==> config.mk <==
export PLATFORM = asap7
export DESIGN_NAME = vga_sync_gen
export DESIGN_NICKNAME = d
export VERILOG_FILES = /design/src/rtl/vga_timing_pkg.sv /design/src/rtl/vga_axis_counter.sv /design/src/rtl/vga_sync_gen.sv
export SDC_FILE = /design/constraint.sdc
export NUM_CORES = 1
export LEC_CHECK = 0
export ABC_AREA = 1
export BUFFER_PORTS_ARGS = -buffer_cell BUFx2_ASAP7_75t_R
export CORE_MARGIN = 1.2
export CORE_UTILIZATION = 40
export CORNER = TC
export DETAILED_ROUTE_END_ITERATION = 12
export GPL_TIMING_DRIVEN = 0
export PLACE_DENSITY_LB_ADDON = 0.15
export SYNTH_ARGS = -nofsm -noshare
export SYNTH_HDL_FRONTEND = slang
export SYNTH_SLANG_ARGS = --single-unit
==> constraint.sdc <==
# times in ps, capacitances in fF
create_clock -name clk -period 360 [get_ports clk]
set_clock_uncertainty 10 [all_clocks]
set_input_delay 72 -clock clk [delete_from_list [all_inputs] [get_ports clk]]
set_output_delay 72 -clock clk [all_outputs]
set_load 3 [all_outputs]
==> src/rtl/vga_timing_pkg.sv <==
// 640x480@60 VGA timing constants shared by the sync generator, colour generator and benches.
package vga_timing_pkg;

  localparam int unsigned H_VISIBLE = 640;
  localparam int unsigned H_FRONT   = 16;
  localparam int unsigned H_SYNC    = 96;
  localparam int unsigned H_BACK    = 48;
  localparam int unsigned V_VISIBLE = 480;
  localparam int unsigned V_FRONT   = 10;
  localparam int unsigned V_SYNC    = 2;
  localparam int unsigned V_BACK    = 33;

  localparam int unsigned H_TOTAL = H_VISIBLE + H_FRONT + H_SYNC + H_BACK;
  localparam int unsigned V_TOTAL = V_VISIBLE + V_FRONT + V_SYNC + V_BACK;

  localparam int unsigned CNT_W    = 10;
  localparam logic        SYNC_POL = 1'b0;

  // Per-axis decode of the value a counter is about to load.
  typedef struct packed {
    logic wrap;
    logic in_sync;
    logic in_visible;
  } axis_flags_t;

endpackage

==> src/rtl/vga_axis_counter.sv <==
// One scan axis: wrapping position counter plus sync/visible decode of its next value.
module vga_axis_counter #(
  parameter int unsigned TOTAL      = 800,
  parameter int unsigned SYNC_START = 656,
  parameter int unsigned SYNC_LEN   = 96,
  parameter int unsigned VISIBLE    = 640,
  parameter int unsigned CNT_W      = 10
) (
  input  logic             clk,
  input  logic             clr,
  input  logic             en,
  output logic [CNT_W-1:0] count,
  output logic             wrap,
  output logic             in_sync,
  output logic             in_visible
);

  localparam logic [CNT_W-1:0] LastCnt   = CNT_W'(TOTAL - 1);
  localparam logic [CNT_W-1:0] SyncFirst = CNT_W'(SYNC_START);
  localparam logic [CNT_W-1:0] SyncLast  = CNT_W'(SYNC_START + SYNC_LEN - 1);
  localparam logic [CNT_W-1:0] VisEnd    = CNT_W'(VISIBLE);

  logic [CNT_W-1:0] count_d;

  always_comb begin
    wrap    = en && (count == LastCnt);
    count_d = count;
    if (wrap) begin
      count_d = '0;
    end else if (en) begin
      count_d = count + CNT_W'(1);
    end
  end

  // Flags describe count_d so the top can register them alongside the counter.
  always_comb begin
    in_sync    = (count_d >= SyncFirst) && (count_d <= SyncLast);
    in_visible = (count_d < VisEnd);
  end

  // Reset parks the counter at its last value so the first enable wraps to 0.
  always_ff @(posedge clk or posedge clr) begin
    if (clr) begin
      count <= LastCnt;
    end else begin
      count <= count_d;
    end
  end

endmodule

==> src/rtl/vga_sync_gen.sv <==
// VGA sync generator: two chained axis counters with registered sync, blanking and start pulses.
module vga_sync_gen #(
  parameter int unsigned H_VISIBLE = vga_timing_pkg::H_VISIBLE,
  parameter int unsigned H_FRONT   = vga_timing_pkg::H_FRONT,
  parameter int unsigned H_SYNC    = vga_timing_pkg::H_SYNC,
  parameter int unsigned H_BACK    = vga_timing_pkg::H_BACK,
  parameter int unsigned V_VISIBLE = vga_timing_pkg::V_VISIBLE,
  parameter int unsigned V_FRONT   = vga_timing_pkg::V_FRONT,
  parameter int unsigned V_SYNC    = vga_timing_pkg::V_SYNC,
  parameter int unsigned V_BACK    = vga_timing_pkg::V_BACK,
  parameter logic        SYNC_POL  = vga_timing_pkg::SYNC_POL,
  parameter int unsigned CNT_W     = vga_timing_pkg::CNT_W
) (
  input  logic             clk,
  input  logic             clr,
  input  logic             pix_en,
  output logic [CNT_W-1:0] hcount,
  output logic [CNT_W-1:0] vcount,
  output logic             hsync,
  output logic             vsync,
  output logic             video_on,
  output logic             line_start,
  output logic             frame_start
);

  import vga_timing_pkg::axis_flags_t;

  localparam int unsigned HTotal = H_VISIBLE + H_FRONT + H_SYNC + H_BACK;
  localparam int unsigned VTotal = V_VISIBLE + V_FRONT + V_SYNC + V_BACK;

  axis_flags_t h_flags;
  axis_flags_t v_flags;
  logic        v_en;

  logic hsync_d, vsync_d, video_on_d, line_start_d, frame_start_d;

  assign v_en = pix_en & h_flags.wrap;

  vga_axis_counter #(
    .TOTAL      (HTotal),
    .SYNC_START (H_VISIBLE + H_FRONT),
    .SYNC_LEN   (H_SYNC),
    .VISIBLE    (H_VISIBLE),
    .CNT_W      (CNT_W)
  ) u_h_axis (
    .clk        (clk),
    .clr        (clr),
    .en         (pix_en),
    .count      (hcount),
    .wrap       (h_flags.wrap),
    .in_sync    (h_flags.in_sync),
    .in_visible (h_flags.in_visible)
  );

  vga_axis_counter #(
    .TOTAL      (VTotal),
    .SYNC_START (V_VISIBLE + V_FRONT),
    .SYNC_LEN   (V_SYNC),
    .VISIBLE    (V_VISIBLE),
    .CNT_W      (CNT_W)
  ) u_v_axis (
    .clk        (clk),
    .clr        (clr),
    .en         (v_en),
    .count      (vcount),
    .wrap       (v_flags.wrap),
    .in_sync    (v_flags.in_sync),
    .in_visible (v_flags.in_visible)
  );

  // v_flags.wrap already implies a horizontal wrap, so frame_start implies line_start.
  always_comb begin
    hsync_d       = h_flags.in_sync ? SYNC_POL : ~SYNC_POL;
    vsync_d       = v_flags.in_sync ? SYNC_POL : ~SYNC_POL;
    video_on_d    = h_flags.in_visible & v_flags.in_visible;
    line_start_d  = h_flags.wrap;
    frame_start_d = h_flags.wrap & v_flags.wrap;
  end

  always_ff @(posedge clk or posedge clr) begin
    if (clr) begin
      hsync       <= ~SYNC_POL;
      vsync       <= ~SYNC_POL;
      video_on    <= 1'b0;
      line_start  <= 1'b0;
      frame_start <= 1'b0;
    end else begin
      hsync       <= hsync_d;
      vsync       <= vsync_d;
      video_on    <= video_on_d;
      line_start  <= line_start_d;
      frame_start <= frame_start_d;
    end
  end

endmodule
==> asap7_excerpts/config.mk <==
# Some lines of asap7/config.mk
# The design's config.mk overrides what is set with ?=.
export DONT_USE_CELLS          = *x1p*_ASAP7* *xp*_ASAP7*
export DONT_USE_CELLS          += SDF* ICG*
export MIN_ROUTING_LAYER       ?= M2
export MIN_CLK_ROUTING_LAYER   ?= M4
export MAX_ROUTING_LAYER       ?= M7
==> asap7_excerpts/tech.lef <==
# Some lines of asap7/lef/asap7_tech_1x_201209.lef
LAYER M2
  TYPE ROUTING ;
  DIRECTION HORIZONTAL ;
  WIDTH 0.018 ;
  PITCH 0.045 0.036 ;
END M2
LAYER M3
  TYPE ROUTING ;
  DIRECTION VERTICAL ;
  PITCH 0.036 ;
  WIDTH 0.018 ;
END M3
LAYER M4
  TYPE ROUTING ;
  DIRECTION HORIZONTAL ;
  PITCH 0.048 ;
  WIDTH 0.024 ;
END M4
LAYER M5
  TYPE ROUTING ;
  DIRECTION VERTICAL ;
  PITCH 0.048 ;
  WIDTH 0.024 ;
END M5
LAYER M6
  TYPE ROUTING ;
  DIRECTION HORIZONTAL ;
  PITCH 0.064 ;
  WIDTH 0.032 ;
END M6
LAYER M7
  TYPE ROUTING ;
  DIRECTION VERTICAL ;
  PITCH 0.064 ;
  WIDTH 0.032 ;
  TYPE ROUTING ;
  DIRECTION VERTICAL ;
END M7
# Some lines of asap7/lef/asap7sc7p5t_28_R_1x_220121a.lef
SITE asap7sc7p5t
  CLASS CORE ;
  SIZE 0.054 BY 0.270 ;
END asap7sc7p5t
==> asap7_excerpts/setRC.tcl <==
# Some lines of asap7/setRC.tcl
# kohm/um and fF/um, for estimates until the routed wires are extracted.
set_layer_rc -layer M2 -resistance 4.62311E-02 -capacitance 1.84542E-01
set_layer_rc -layer M3 -resistance 3.63251E-02 -capacitance 1.53955E-01
set_layer_rc -layer M4 -resistance 2.03083E-02 -capacitance 1.89434E-01
set_layer_rc -layer M5 -resistance 1.93005E-02 -capacitance 1.71593E-01
set_layer_rc -layer M6 -resistance 1.18619E-02 -capacitance 1.76146E-01
set_layer_rc -layer M7 -resistance 1.25311E-02 -capacitance 1.47030E-01
set_wire_rc -signal -resistance 3.23151E-02 -capacitance 1.73323E-01
set_wire_rc -clock -resistance 5.13971E-02 -capacitance 1.44549E-01
==> asap7_excerpts/cells.lib <==
/* Parts of the Liberty data used for synthesis and timing (excerpt, values as in the source).
   Cells: for some kinds of gate, the type with the most total area after synthesis of the first
   run. Some cells of the worst setup path after layout of the first run are included. Some of that
   path's arcs have their delay table, in full. Where several tables fit an arc's edges, the slowest
   sets its delay; tables that set no delay on this path are left out. All files have the units and
   conditions of the first. Everything else is left out. */
/* asap7/lib/NLDM/asap7sc7p5t_SEQ_RVT_TT_nldm_220123.lib */
library (asap7sc7p5t_SEQ_RVT_TT_nldm_220123) {
  delay_model : table_lookup;
  capacitive_load_unit (1,ff);
  leakage_power_unit : "1pW";
  time_unit : "1ps";
  voltage_unit : "1V";
  nom_temperature : 25;
  nom_voltage : 0.7;
  operating_conditions (PVT_0P7V_25C) {
    process : 1;
    temperature : 25;
    voltage : 0.7;
  }
  cell (DFFASRHQNx1_ASAP7_75t_R) {
    area : 0.37908;
    leakage_power () {
      value : 288.555;
    }
    pin (QN) {
      direction : output;
      function : "IQN";
    }
    pin (CLK) {
      direction : input;
      capacitance : 0.462899;
    }
    pin (D) {
      direction : input;
      capacitance : 0.561679;
    }
    pin (RESETN) {
      direction : input;
      capacitance : 0.73979;
    }
    pin (SETN) {
      direction : input;
      capacitance : 1.07945;
    }
    ff (IQN,IQNN) {
      clear : "!SETN";
      clocked_on : "CLK";
      next_state : "!D";
      preset : "!RESETN";
    }
  }
}
/* asap7/lib/NLDM/asap7sc7p5t_SIMPLE_RVT_TT_nldm_211120.lib.gz */
library (asap7sc7p5t_SIMPLE_RVT_TT_nldm_211120) {
  lu_table_template (delay_template_7x7_x1) {
    variable_1 : input_net_transition;
    variable_2 : total_output_net_capacitance;
  }
  cell (NAND2x1_ASAP7_75t_R) {
    area : 0.08748;
    leakage_power () {
      value : 91.2355;
    }
    pin (Y) {
      direction : output;
      function : "(!A) + (!B)";
    }
    pin (A) {
      direction : input;
      capacitance : 0.990183;
    }
    pin (B) {
      direction : input;
      capacitance : 0.990331;
    }
  }
  cell (NAND3x1_ASAP7_75t_R) {
    area : 0.16038;
    pin (Y) {
      direction : output;
      function : "(!A) + (!B) + (!C)";
      timing () {
        related_pin : "A";
        timing_sense : negative_unate;
        timing_type : combinational;
        cell_rise (delay_template_7x7_x1) {
          index_1 ("5, 10, 20, 40, 80, 160, 320");
          index_2 ("0.72, 1.44, 2.88, 5.76, 11.52, 23.04, 46.08");
          values ( \
            "9.71966, 12.912, 18.8652, 30.5001, 53.3119, 98.8595, 189.72", \
            "11.3583, 14.5689, 20.5383, 32.164, 55.0743, 100.603, 191.537", \
            "14.7133, 18.0417, 23.9237, 35.6687, 58.6012, 104.261, 195.142", \
            "19.5648, 24.0707, 31.2752, 42.906, 65.9822, 111.641, 202.353", \
            "26.5567, 32.7135, 42.4809, 57.1738, 81.1488, 126.105, 217.32", \
            "37.1159, 45.3909, 58.5854, 78.8915, 109.682, 156.915, 247.111", \
            "53.4561, 64.2984, 82.1594, 109.106, 151.982, 214.241, 308.337" \
          );
        }
      }
    }
    pin (A) {
      direction : input;
      capacitance : 1.29358;
    }
    pin (B) {
      direction : input;
      capacitance : 1.26033;
    }
    pin (C) {
      direction : input;
      capacitance : 1.208;
    }
  }
  cell (NOR2x1_ASAP7_75t_R) {
    area : 0.08748;
    leakage_power () {
      value : 82.0628;
    }
    pin (Y) {
      direction : output;
      function : "(!A * !B)";
    }
    pin (A) {
      direction : input;
      capacitance : 1.00136;
    }
    pin (B) {
      direction : input;
      capacitance : 1.01718;
    }
  }
  cell (XOR2x2_ASAP7_75t_R) {
    area : 0.16038;
    pin (Y) {
      direction : output;
      function : "(A * !B) + (!A * B)";
      timing () {
        related_pin : "A";
        timing_sense : negative_unate;
        timing_type : combinational;
        when : "B";
        cell_fall (delay_template_7x7_x1) {
          index_1 ("5, 10, 20, 40, 80, 160, 320");
          index_2 ("1.44, 2.88, 5.76, 11.52, 23.04, 46.08, 92.16");
          values ( \
            "26.1553, 29.153, 34.3167, 43.9281, 62.7325, 100.219, 175.064", \
            "27.7236, 30.7287, 35.8752, 45.5044, 64.2948, 101.799, 176.63", \
            "30.4971, 33.4898, 38.6542, 48.2686, 67.0888, 104.566, 179.404", \
            "34.4458, 37.431, 42.6306, 52.1919, 70.9818, 108.44, 183.289", \
            "39.7311, 42.7322, 47.9061, 57.4874, 76.2791, 113.782, 188.595", \
            "46.8109, 49.8376, 55.0485, 64.6569, 83.4412, 120.873, 195.69", \
            "55.2489, 58.3212, 63.5779, 73.2471, 92.0881, 129.528, 204.379" \
          );
        }
      }
    }
    pin (A) {
      direction : input;
      capacitance : 0.920837;
    }
    pin (B) {
      direction : input;
      capacitance : 0.972031;
    }
  }
}
# The excerpt's cells in the synthesized netlist of the first run
[synth_cells_by_type]
columns = ["lib_cell", "n", "area_um2"]
rows = [
  ["DFFASRHQNx1", 25, 9.477],
  ["NAND2x1", 20, 1.750],
  ["NOR2x1", 19, 1.662],
  ["XOR2x2", 10, 1.604],
  ["NAND3x1", 6, 0.962],
  ["other types (21)", 87, 7.698],
  ["all cells", 167, 23.153],
]

# Worst setup path after layout of the first run, arc by arc
# Loads are pin plus wire capacitance. Wire resistance can move a delay away from a plain table lookup.
[layout_path_start]
kind = "reg-to-reg"
launch_clock_arrival_ps = 50.8
[layout_arcs]
columns = ["lib_cell", "arc", "edge_in_out", "wire_delay_in_ps", "input_slew_ps", "fanout", "load_cap_fF", "cell_delay_ps", "out_arrival_ps"]
rows = [
  ["DFFASRHQNx1", "CLK to QN", "rise to rise", 0.0, 44.4, 3, 4.97, 86.4, 137.2],
  ["NOR2x2", "A to Y", "rise to fall", 0.6, 59.2, 3, 4.28, 28.9, 166.7],
  ["NAND3x2", "A to Y", "fall to rise", 0.3, 30.9, 4, 4.57, 25.5, 192.5],
  ["NOR2x2", "A to Y", "rise to fall", 0.3, 35.4, 9, 10.63, 33.9, 226.7],
  ["NAND3x1", "A to Y", "fall to rise", 1.4, 47.1, 1, 0.88, 21.8, 249.9],
  ["XOR2x2", "A to Y", "rise to fall", 0.1, 22.0, 3, 3.50, 34.9, 284.9],
  ["NAND2x1", "B to Y", "fall to rise", 0.1, 19.4, 2, 2.51, 20.7, 305.7],
  ["OAI21x1", "B to Y", "rise to fall", 0.5, 32.4, 1, 2.09, 20.0, 326.3],
  ["NOR2x2", "B to Y", "fall to rise", 0.2, 23.2, 1, 0.61, 10.8, 337.3],
]
[layout_capture]
arrival_time_ps = 337.3
t_required_ps = 388.1
path_slack_ps = 50.8

==> results of run 1 <==
## metrics by stage
stage | power [mW] | utilization | setup slack [ps] | cells
4_1_cts | 0.283 | 0.511 | 50.7 | 276
3_5_place_dp | 0.238 | 0.503 | 36.2 | 272
2_1_floorplan | 0.212 | - | 68.9 | 191
5_1_grt | 0.291 | 0.511 | 37.8 | 276
3_3_place_gp | 0.237 | 0.503 | 36.3 | 272
6_report | 0.281 | 0.511 | 50.8 | 276
## power breakdown
part | internal, mW | switching, mW | leakage [nW] | total, mW
combinational | 0.0498 | 0.0788 | 15.8 | 0.129
sequential | 0.0860 | 0.0188 | 4.31 | 0.105
clock | 0.0203 | 0.0268 | 0.512 | 0.0472
total | 0.156 | 0.124 | 20.7 | 0.281
## layout make-up
class / instances / area (sq um) / share of cell area
Multi-Input combinational cell: 101 / 11.6 / 0.413
Clock buffer: 4 / 0.423 / 0.0150
Buffer: 1 / 0.0875 / 0.00311
Tie cell: 25 / 1.09 / 0.0388
Sequential cell: 25 / 9.48 / 0.336
Tap cell: 54 / 1.57 / 0.0559
Inverter: 39 / 1.92 / 0.0683
Timing Repair Buffer: 27 / 1.97 / 0.0699
## per-layer routing
layer	wire length (um)	vias up	global-route usage
M1	-	578	-
M6	0	0	0
M2	162	802	0.113
M5	12	0	0.0152
M4	25	17	0.0158
M7	0	-	0
M3	170	49	0.0914
## critical path, delay by kind of cell, from the launching register on
| family | cells | cell delay [ps] |
|---|---|---|
| and+or+nand+nor | 6 | 142 |
| xor gates and xnor gates | 1 | 35 |
| DFF | 1 | 86 |
| AOI/OAI and AO/OA | 1 | 20 |
## worst paths after layout
path                                endpoint  cells past startpoint
min reg2reg                u_v_axis.count[7]                      1
max reg2reg                         video_on                      8
min                        u_h_axis.count[0]                      2
min in group asynchronous        frame_start                      2
max in group asynchronous              hsync                      2
max                                 video_on                      8
## Yosys cell counts, types with 2 or more instances
cell type / instances / area, sq um
AND2x2: 6 / 0.525
AND3x1: 4 / 0.350
AO21x1: 4 / 0.350
AOI21x1: 2 / 0.233
DFFASRHQNx1: 25 / 9.48
INVx1: 30 / 1.31
INVx2: 5 / 0.292
INVx3: 2 / 0.146
INVx4: 2 / 0.175
NAND2x1: 20 / 1.75
NAND2x2: 4 / 0.583
NAND3x1: 6 / 0.962
NOR2x1: 19 / 1.66
NOR2x2: 7 / 1.02
OAI21x1: 8 / 0.933
OR3x1: 2 / 0.175
OR4x1: 2 / 0.204
XNOR2x2: 2 / 0.321
XOR2x2: 10 / 1.60
## cell families (layout without fill, tap and decap cells)
group / after synthesis / count (layout) / synth area share
other: 1 / 25 / 0.00189
and+or+nand+nor: 74 / 74 / 0.349
xor gates and xnor gates: 12 / 12 / 0.0831
DFF: 25 / 25 / 0.409
AOI/OAI and AO/OA: 15 / 15 / 0.0699
buffers and inverters: 40 / 71 / 0.0869
## sequential cells by signal, summed over array words and instances (netlist names)
signal,count
line_start,1
u_v_axis.count,10
frame_start,1
video_on,1
hsync,1
vsync,1
u_h_axis.count,10
## cells in the final DEF (no fill, tap or decap), types with 6 or more instances in the layout
cell type / instances
NOR2x1: 19
NAND3x1: 6
XOR2x2: 10
INVx1: 30
AND2x2: 6
NAND2x1: 20
TIEHIx1: 25
BUFx2: 30
DFFASRHQNx1: 25
NOR2x2: 7
OAI21x1: 8
==> results.md, run 1 <==
* Top FF cell, synth: DFFASRHQNx1
* Slew margin rel. at 0.204
* Startpoint Class: flop
* Critical-path top delay cell: DFFASRHQNx1
* Sequential element share of the synthesized area at 0.409
* Worst Path Arrival at 337 ps
* Synth async-reset ratio at 1.00
* Reg2reg start: u_h_axis.count[0]
* Post-synthesis register bit count at 25
* Die Area at ~100 sq um
* Yosys cell types at 26
* Synthesized instance count at 167
* Syn_area_per_cell at 0.139 sq um
* Pwr Density at ~10000 nW/um^2
* IO Count at 28
* Peak VDD IR at roughly 2100 uV
* RSZ-0062 raised after global routing: no
* Status: finished clean
* Row count at 27
* Number of gates resized after cts at 0
* Crit-path cells: NOR2x2 -> NAND3x2 -> NOR2x2 -> NAND3x1 -> XOR2x2 -> NAND2x1 -> OAI21x1 -> NOR2x2
* Worst slew pin tran at 255 ps
* Skew-Pair Late Insertion Delay at 52 ps
* Wire per inst at 1.34 um
* Max-cap violations at 0
* CTS Sinks at 25
* Hold Crit Start: pix_en
* Router iterations before antenna repair at 2
* Final hold violation count at 0
* Filler cell count at ~350
* Cts hold-fix bufs at 0
* Gpl congestion at 0.522
* Total grt overflow at 0
* Max clock buf depth at 2
* Setup crit start: u_h_axis.count[0]
* Static leakage at 20.7 nW
* Final #Nets at approximately 230
* Area of the mapped netlist at approximately 23 sq um
* TritonCTS clock tree: done
* Worst Path Required at 388 ps
* N_diodes at 0
* Routed Antenna Nets at 0
* Vias in the first global route at 1383
* CP Max Fanout at 9
* Drt drc at 0
* Total number of vias at 1446
* Setup bufs post-CTS at 0
* Post-route cell area at 28.2 sq um
* Vias per inst at between 5 and 6
* Critical path endpoint category: flop
* Setup slack, reg-to-reg at just over 50 ps
* H-tree levels at 1
* Initial DRC count at 19
* GRT Overall Usage at 0.0484
* Clock root cell: BUFx2
* Post-DP Area at 27.7 sq um
* Largest net degree at the start of global routing at 26
* Total negative slack at 0 ps
* Final setup viols at 0
* Port Buffer Count at 27
* Die Height at about 10 um
* Most frequent CP cell: NOR2x2
* Crit share post-route at 0.859
* Max incr delay on CP at 86 ps
* Yosys warnings at 1
* Tightest Hold Check Type: in -> reg
* Num CTS Buffers at 3
* DPL Wire Length at 294 um
* Tmin final at 309 ps
* Clock slew at reported path FFs at around 44 ps
* Die Wd at ~10 um
* First-pass GRT wire length at just over 600 um
* Slew Viols, Final at 0
* Core Footprint at 55.1 sq um
* Post-Route WL at 371 um
* Crit Path Category: reg -> reg
* Starting Density at 0.420
* Max Freq at between 3000 and 4000 MHz
* Layout area overhead at 21.7%
* WHS at 35.6 ps
* Share of cells above drive strength 1 at 0.329
Power figures use the tool's default switching activity.
==> run 2: changes to the inputs <==
- PLACE_DENSITY_LB_ADDON: 0.15 -> unset
==> results.md, run 2 (synthesized netlist as in run 1, its figures left out) <==
* IO Count at 28 (unchanged)
* Total grt overflow at 0 (unchanged)
* Commonest non-fill, non-tap cells in the layout: BUFx2, INVx1, DFFASRHQNx1, TIEHIx1, NAND2x1
* Core Footprint at 55.1 sq um (unchanged)
* WHS at 38.4 ps (+2.76 ps)
* CP Max Fanout at 7 (-2)
* Crit share post-route at 0.853 (-0.00605)
* Drt drc at 0 (unchanged)
* Routed Antenna Nets at 0 (unchanged)
* Sw Share at 0.452 (+0.00878)
* Die Height at 10.0 um (unchanged)
* Total negative slack at 0 ps (unchanged)
* Vias in the first global route at 1379 (-0.29%)
* Vias per inst at 5.20 (-0.69%)
* Startpoint Class: flop
* Net switching power at 0.122 mW (-2.3%)
* Slew margin rel. at 0.222 (+0.0187)
* GRT Overall Usage at 0.0479 (-0.000484)
* Post-route worst setup slack at 53.0 ps (+2.18 ps)
* First-pass GRT wire length at 601 um (-2.4%)
* Share of cells above drive strength 1 at 0.329 (unchanged)
* Status: finished clean
* GR peak layer: M3
* CTS Sinks at 25 (unchanged)
* Tmin final at 307 ps (-2.18 ps)
* Max-cap violations at 0 (unchanged)
* Gpl congestion at 0.501 (-4.1%)
* Critical path endpoint category: flop
* RSZ-0062 raised after global routing: no
* Num CTS Buffers at 3 (unchanged)
* Wire per inst at 1.33 um (-0.81%)
* M3 Track Usage GR at 0.0992 (+0.00780)
* Final setup viols at 0 (unchanged)
* Number of gates resized after cts at 0 (unchanged)
* Worst Path Required at 385 ps (-3 ps)
* Cts hold-fix bufs at 0 (unchanged)
* Post-Route WL at 368 um (-0.81%)
* Crit Path Category: reg -> reg
* Die Wd at 10.0 um (unchanged)
* WL M3 at 183 um (+7.6%)
* Starting Density at 0.420 (unchanged)
* Sequential power share at 0.389 (+0.015)
* Final #Nets at 226 (unchanged)
* Clock share of power at 0.133 (-0.035)
* Row count at 27 (unchanged)
* Static leakage at 20.4 nW (-1.2%)
* Most common cell after layout, fill and taps aside: BUFx2
* Peak VDD IR at 1940 uV (-7.4%)
* Worst slew pin tran at 249 ps (-5.98 ps)
* Biggest regs: u_h_axis.count (10), u_v_axis.count (10)
* Post-Place Setup Slack at 36.0 ps (-0.176 ps)
* Max clock buf depth at 2 (unchanged)
* Total number of vias at 1436 (-0.69%)
* N_diodes at 0 (unchanged)
* Tightest Hold Check Type: in -> reg
* Final hold violation count at 0 (unchanged)
* Router iterations before antenna repair at 2 (unchanged)
* Clock root cell: BUFx2
* Cell Int Power at 0.147 mW (-5.7%)
* Setup bufs post-CTS at 0 (unchanged)
* Port Buffer Count at 27 (unchanged)
* GR Util M2 at 0.0983 (-0.0149)
* H-tree levels at 1 (unchanged)
* M4 global-route usage at 0.0138 (-0.00203)
* Layout area overhead at 21.1%
* Comb power frac at 0.478 (+0.020)
* Max Freq at 3260 MHz (+0.71%)
* Worst Path Arrival at 332 ps (-5 ps)
* Initial DRC count at 10 (-9)
* DPL Wire Length at 293 um (-0.14%)
* Largest net degree at the start of global routing at 26 (unchanged)
* Die Area at 100 sq um (unchanged)
* Pwr Density at 9590 nW/um^2 (-3.7%)
* Clock slew at reported path FFs at 42 ps (-2 ps)
* Skew-Pair Late Insertion Delay at 50 ps (-2 ps)
* TritonCTS clock tree: done
* DR WL M4 at 16 um (-36%)
* Slew Viols, Final at 0 (unchanged)
* Wl on M2 at 151 um (-6.8%)
[run 2: cell types whose count changed in the layout (fill, tap and decap cells not counted)]
cell / change
BUFx10: -1
BUFx2: +1
[run 2: power groups by stage]
stage	logic [mW]	registers, mW	clock network [mW]
6_report	0.128	0.105	0.0357
5_1_grt	0.135	0.106	0.0395
4_1_cts	0.130	0.105	0.0371
3_5_place_dp	0.130	0.107	0
3_3_place_gp	0.129	0.107	0
2_1_floorplan	0.106	0.106	0
[run 2: layout make-up]
class	count	area (sq um)
fillers	339	27.1
multi-input cells	101	11.6
flip-flops and latches	25	9.48
repair buffers	27	1.97
inverters	39	1.92
well taps	54	1.57
tie cells	25	1.09
clock buffers	4	0.292
plain buffers	1	0.0875
[run 2: final timing paths]
kind / endpoint / depth (start not counted) / slack [ps] / startpoint
setup / recovery: u_v_axis.count[8] / 8 / 53 / u_h_axis.count[1]
hold / removal: u_h_axis.count[0] / 2 / 38 / pix_en
setup reg to reg: u_v_axis.count[8] / 8 / 53 / u_h_axis.count[1]
hold reg to reg: u_v_axis.count[7] / 1 / 69 / u_v_axis.count[7]
max in group asynchronous: u_v_axis.count[9] / 2 / 177 / clr
min in group asynchronous: frame_start / 2 / 67 / clr
[run 2: metrics by stage]
step / instances / utilization / instance area [sq um] / power (mW)
global route: 276 / 0.509 / 28.0 / 0.280
floorplan: 191 / - / 24.2 / 0.212
CTS: 276 / 0.509 / 28.0 / 0.272
global placement: 272 / 0.503 / 27.7 / 0.237
finish: 276 / 0.509 / 28.0 / 0.269
detailed placement: 272 / 0.503 / 27.7 / 0.237
[run 2: per-layer routing]
metal,vias up,part of all wire
M1,579,-
M2,794,0.41
M3,43,0.50
M4,20,0.043
M5,0,0.046
M6,0,0
M7,-,0
[run 2: critical path, stage by stage, from the launching register on]
cell and delay (ps):
DFFASRHQNx1 80, NOR2x2 26, INVx2 18, NOR3x2 21
NAND2x2 37, NOR2x2 26, NAND2x1 22, NOR2x1 15
XOR2x2 35
==> run 3: changes to the inputs <==
- RECOVER_POWER: unset -> 50
==> results.md, run 3 (synthesized netlist as in run 1, its figures left out) <==
* Worst slew pin tran at 249 ps (+0.146 ps)
* Die Wd at 10.0 um (unchanged)
* Max clock buf depth at 2 (unchanged)
* Startpoint Class: flop
* Total grt overflow at 0 (unchanged)
* Die Area at 100 sq um (unchanged)
* Num CTS Buffers at 3 (unchanged)
* Total number of vias at 1433 (-0.21%)
* Clock slew at reported path FFs at 41 ps (about the same)
* Routed Antenna Nets at 0 (unchanged)
* Critical path endpoint category: flop
* IO Count at 28 (unchanged)
* Gpl congestion at 0.501 (unchanged)
* Crit share post-route at 0.868 (+0.0152)
* RSZ-0062 raised after global routing: no
* H-tree levels at 1 (unchanged)
* WHS at 36.5 ps (-1.91 ps)
* CP Max Fanout at 9 (+2)
* Largest net degree at the start of global routing at 26 (unchanged)
* Pwr Density at 9550 nW/um^2 (-0.36%)
* Drt drc at 0 (unchanged)
* Initial DRC count at 10 (unchanged)
* Tightest Hold Check Type: in -> reg
* Final hold violation count at 0 (unchanged)
* Total negative slack at 0 ps (unchanged)
* Final setup viols at 0 (unchanged)
* N_diodes at 0 (unchanged)
* Commonest non-fill, non-tap cells in the layout: BUFx2, INVx1, DFFASRHQNx1, TIEHIx1, NAND2x1
* Tmin final at 312 ps (+5.49 ps)
* Starting Density at 0.420 (unchanged)
* Post-route cell area at 27.9 sq um (-0.42%)
* Max-cap violations at 0 (unchanged)
* Port Buffer Count at 27 (unchanged)
* Vias in the first global route at 1379 (unchanged)
* Core Footprint at 55.1 sq um (unchanged)
* Post-DP Area at 27.7 sq um (unchanged)
* Status: finished clean
* Router iterations before antenna repair at 2 (unchanged)
* Filler cell count at 341 (+0.59%)
* Vias per inst at 5.19 (-0.21%)
* First-pass GRT wire length at 601 um (unchanged)
* Post-Route WL at 369 um (+0.27%)
* Share of cells above drive strength 1 at 0.320 (-0.00901)
* Layout area overhead at 20.6%
* GRT Overall Usage at 0.0479 (unchanged)
* Number of gates resized after cts at 0 (unchanged)
* Worst Path Arrival at 337 ps (+5 ps)
* Worst Path Required at 385 ps (about the same)
* Static leakage at 20.3 nW (-0.51%)
* Setup bufs post-CTS at 0 (unchanged)
* Final #Nets at 226 (unchanged)
* CTS Sinks at 25 (unchanged)
* Skew-Pair Late Insertion Delay at 50 ps (about the same)
* Slew margin rel. at 0.222 (-0.000456)
* Row count at 27 (unchanged)
* Crit Path Category: reg -> reg
* Wire per inst at 1.34 um (+0.27%)
* Most common cell after layout, fill and taps aside: BUFx2
* Biggest regs: u_h_axis.count (10), u_v_axis.count (10)
* Slew Viols, Final at 0 (unchanged)
* DPL Wire Length at 293 um (unchanged)
* Clock root cell: BUFx2
* Cts hold-fix bufs at 0 (unchanged)
* Max Freq at 3200 MHz (-1.8%)
* TritonCTS clock tree: done
* Die Height at 10.0 um (unchanged)
* Peak VDD IR at 1940 uV (-0.31%)
-- run 3: changes by cell type in the layout (fill, tap and decap cells not counted) --
cell,previous run,this run
NAND2x1,20,21
NAND2x2,4,3
NOR2x1,19,20
NOR2x2,7,6
-- run 3: layout make-up --
type | instances | area (sq um) | area share
multi-input combinational | 101 | 11.5 | 0.412
tie | 25 | 1.09 | 0.0392
tap | 54 | 1.57 | 0.0564
timing repair buffer | 27 | 1.97 | 0.0705
sequential | 25 | 9.48 | 0.339
inverter | 39 | 1.92 | 0.0689
clock buffer | 4 | 0.292 | 0.0104
buffer | 1 | 0.0875 | 0.00313
-- run 3: report_power, final --
group | switching (mW) | total [mW] | internal [mW] | leakage [nW]
registers | 0.0179 | 0.104 | 0.0861 | 4.31
logic | 0.0779 | 0.127 | 0.0491 | 15.7
clock network | 0.0243 | 0.0357 | 0.0114 | 0.273
total | 0.120 | 0.267 | 0.147 | 20.3
-- run 3: through the flow --
step,util,power [mW],instances,setup slack (ps)
global placement,0.503,0.237,272,35.9
CTS,0.509,0.272,276,50.3
finish,0.507,0.267,276,47.5
floorplan,-,0.212,191,68.9
global route,0.507,0.278,276,31.5
detailed placement,0.503,0.237,272,36.0
-- run 3: critical path, stage by stage (launching register included) --
cell and delay (ps):
DFFASRHQNx1 80, NOR2x1 35, NAND3x2 29, NOR2x2 33, NAND3x1 22, XOR2x2 35, NAND2x1 20, OAI21x1 20
NOR2x2 11
-- run 3: layer usage --
metal | up-vias | wire length, um | track usage
M7 | - | 0 | 0
M2 | 792 | 152 | 0.0983
M3 | 43 | 183 | 0.0992
M6 | 0 | 0 | 0
M4 | 20 | 16 | 0.0138
M1 | 578 | - | -
M5 | 0 | 17 | 0.0211
-- run 3: final timing paths --
kind                                   startpoint                end  slack [ps]  cells past startpoint
max in group asynchronous                     clr  u_v_axis.count[9]         177                      2
min in group asynchronous                     clr        frame_start          67                      2
worst min register to register  u_v_axis.count[7]  u_v_axis.count[7]          69                      1
worst max register to register  u_h_axis.count[0]           video_on          48                      8
worst min-delay path                       pix_en  u_h_axis.count[0]          36                      2
worst max-delay path            u_h_axis.count[0]           video_on          48                      8
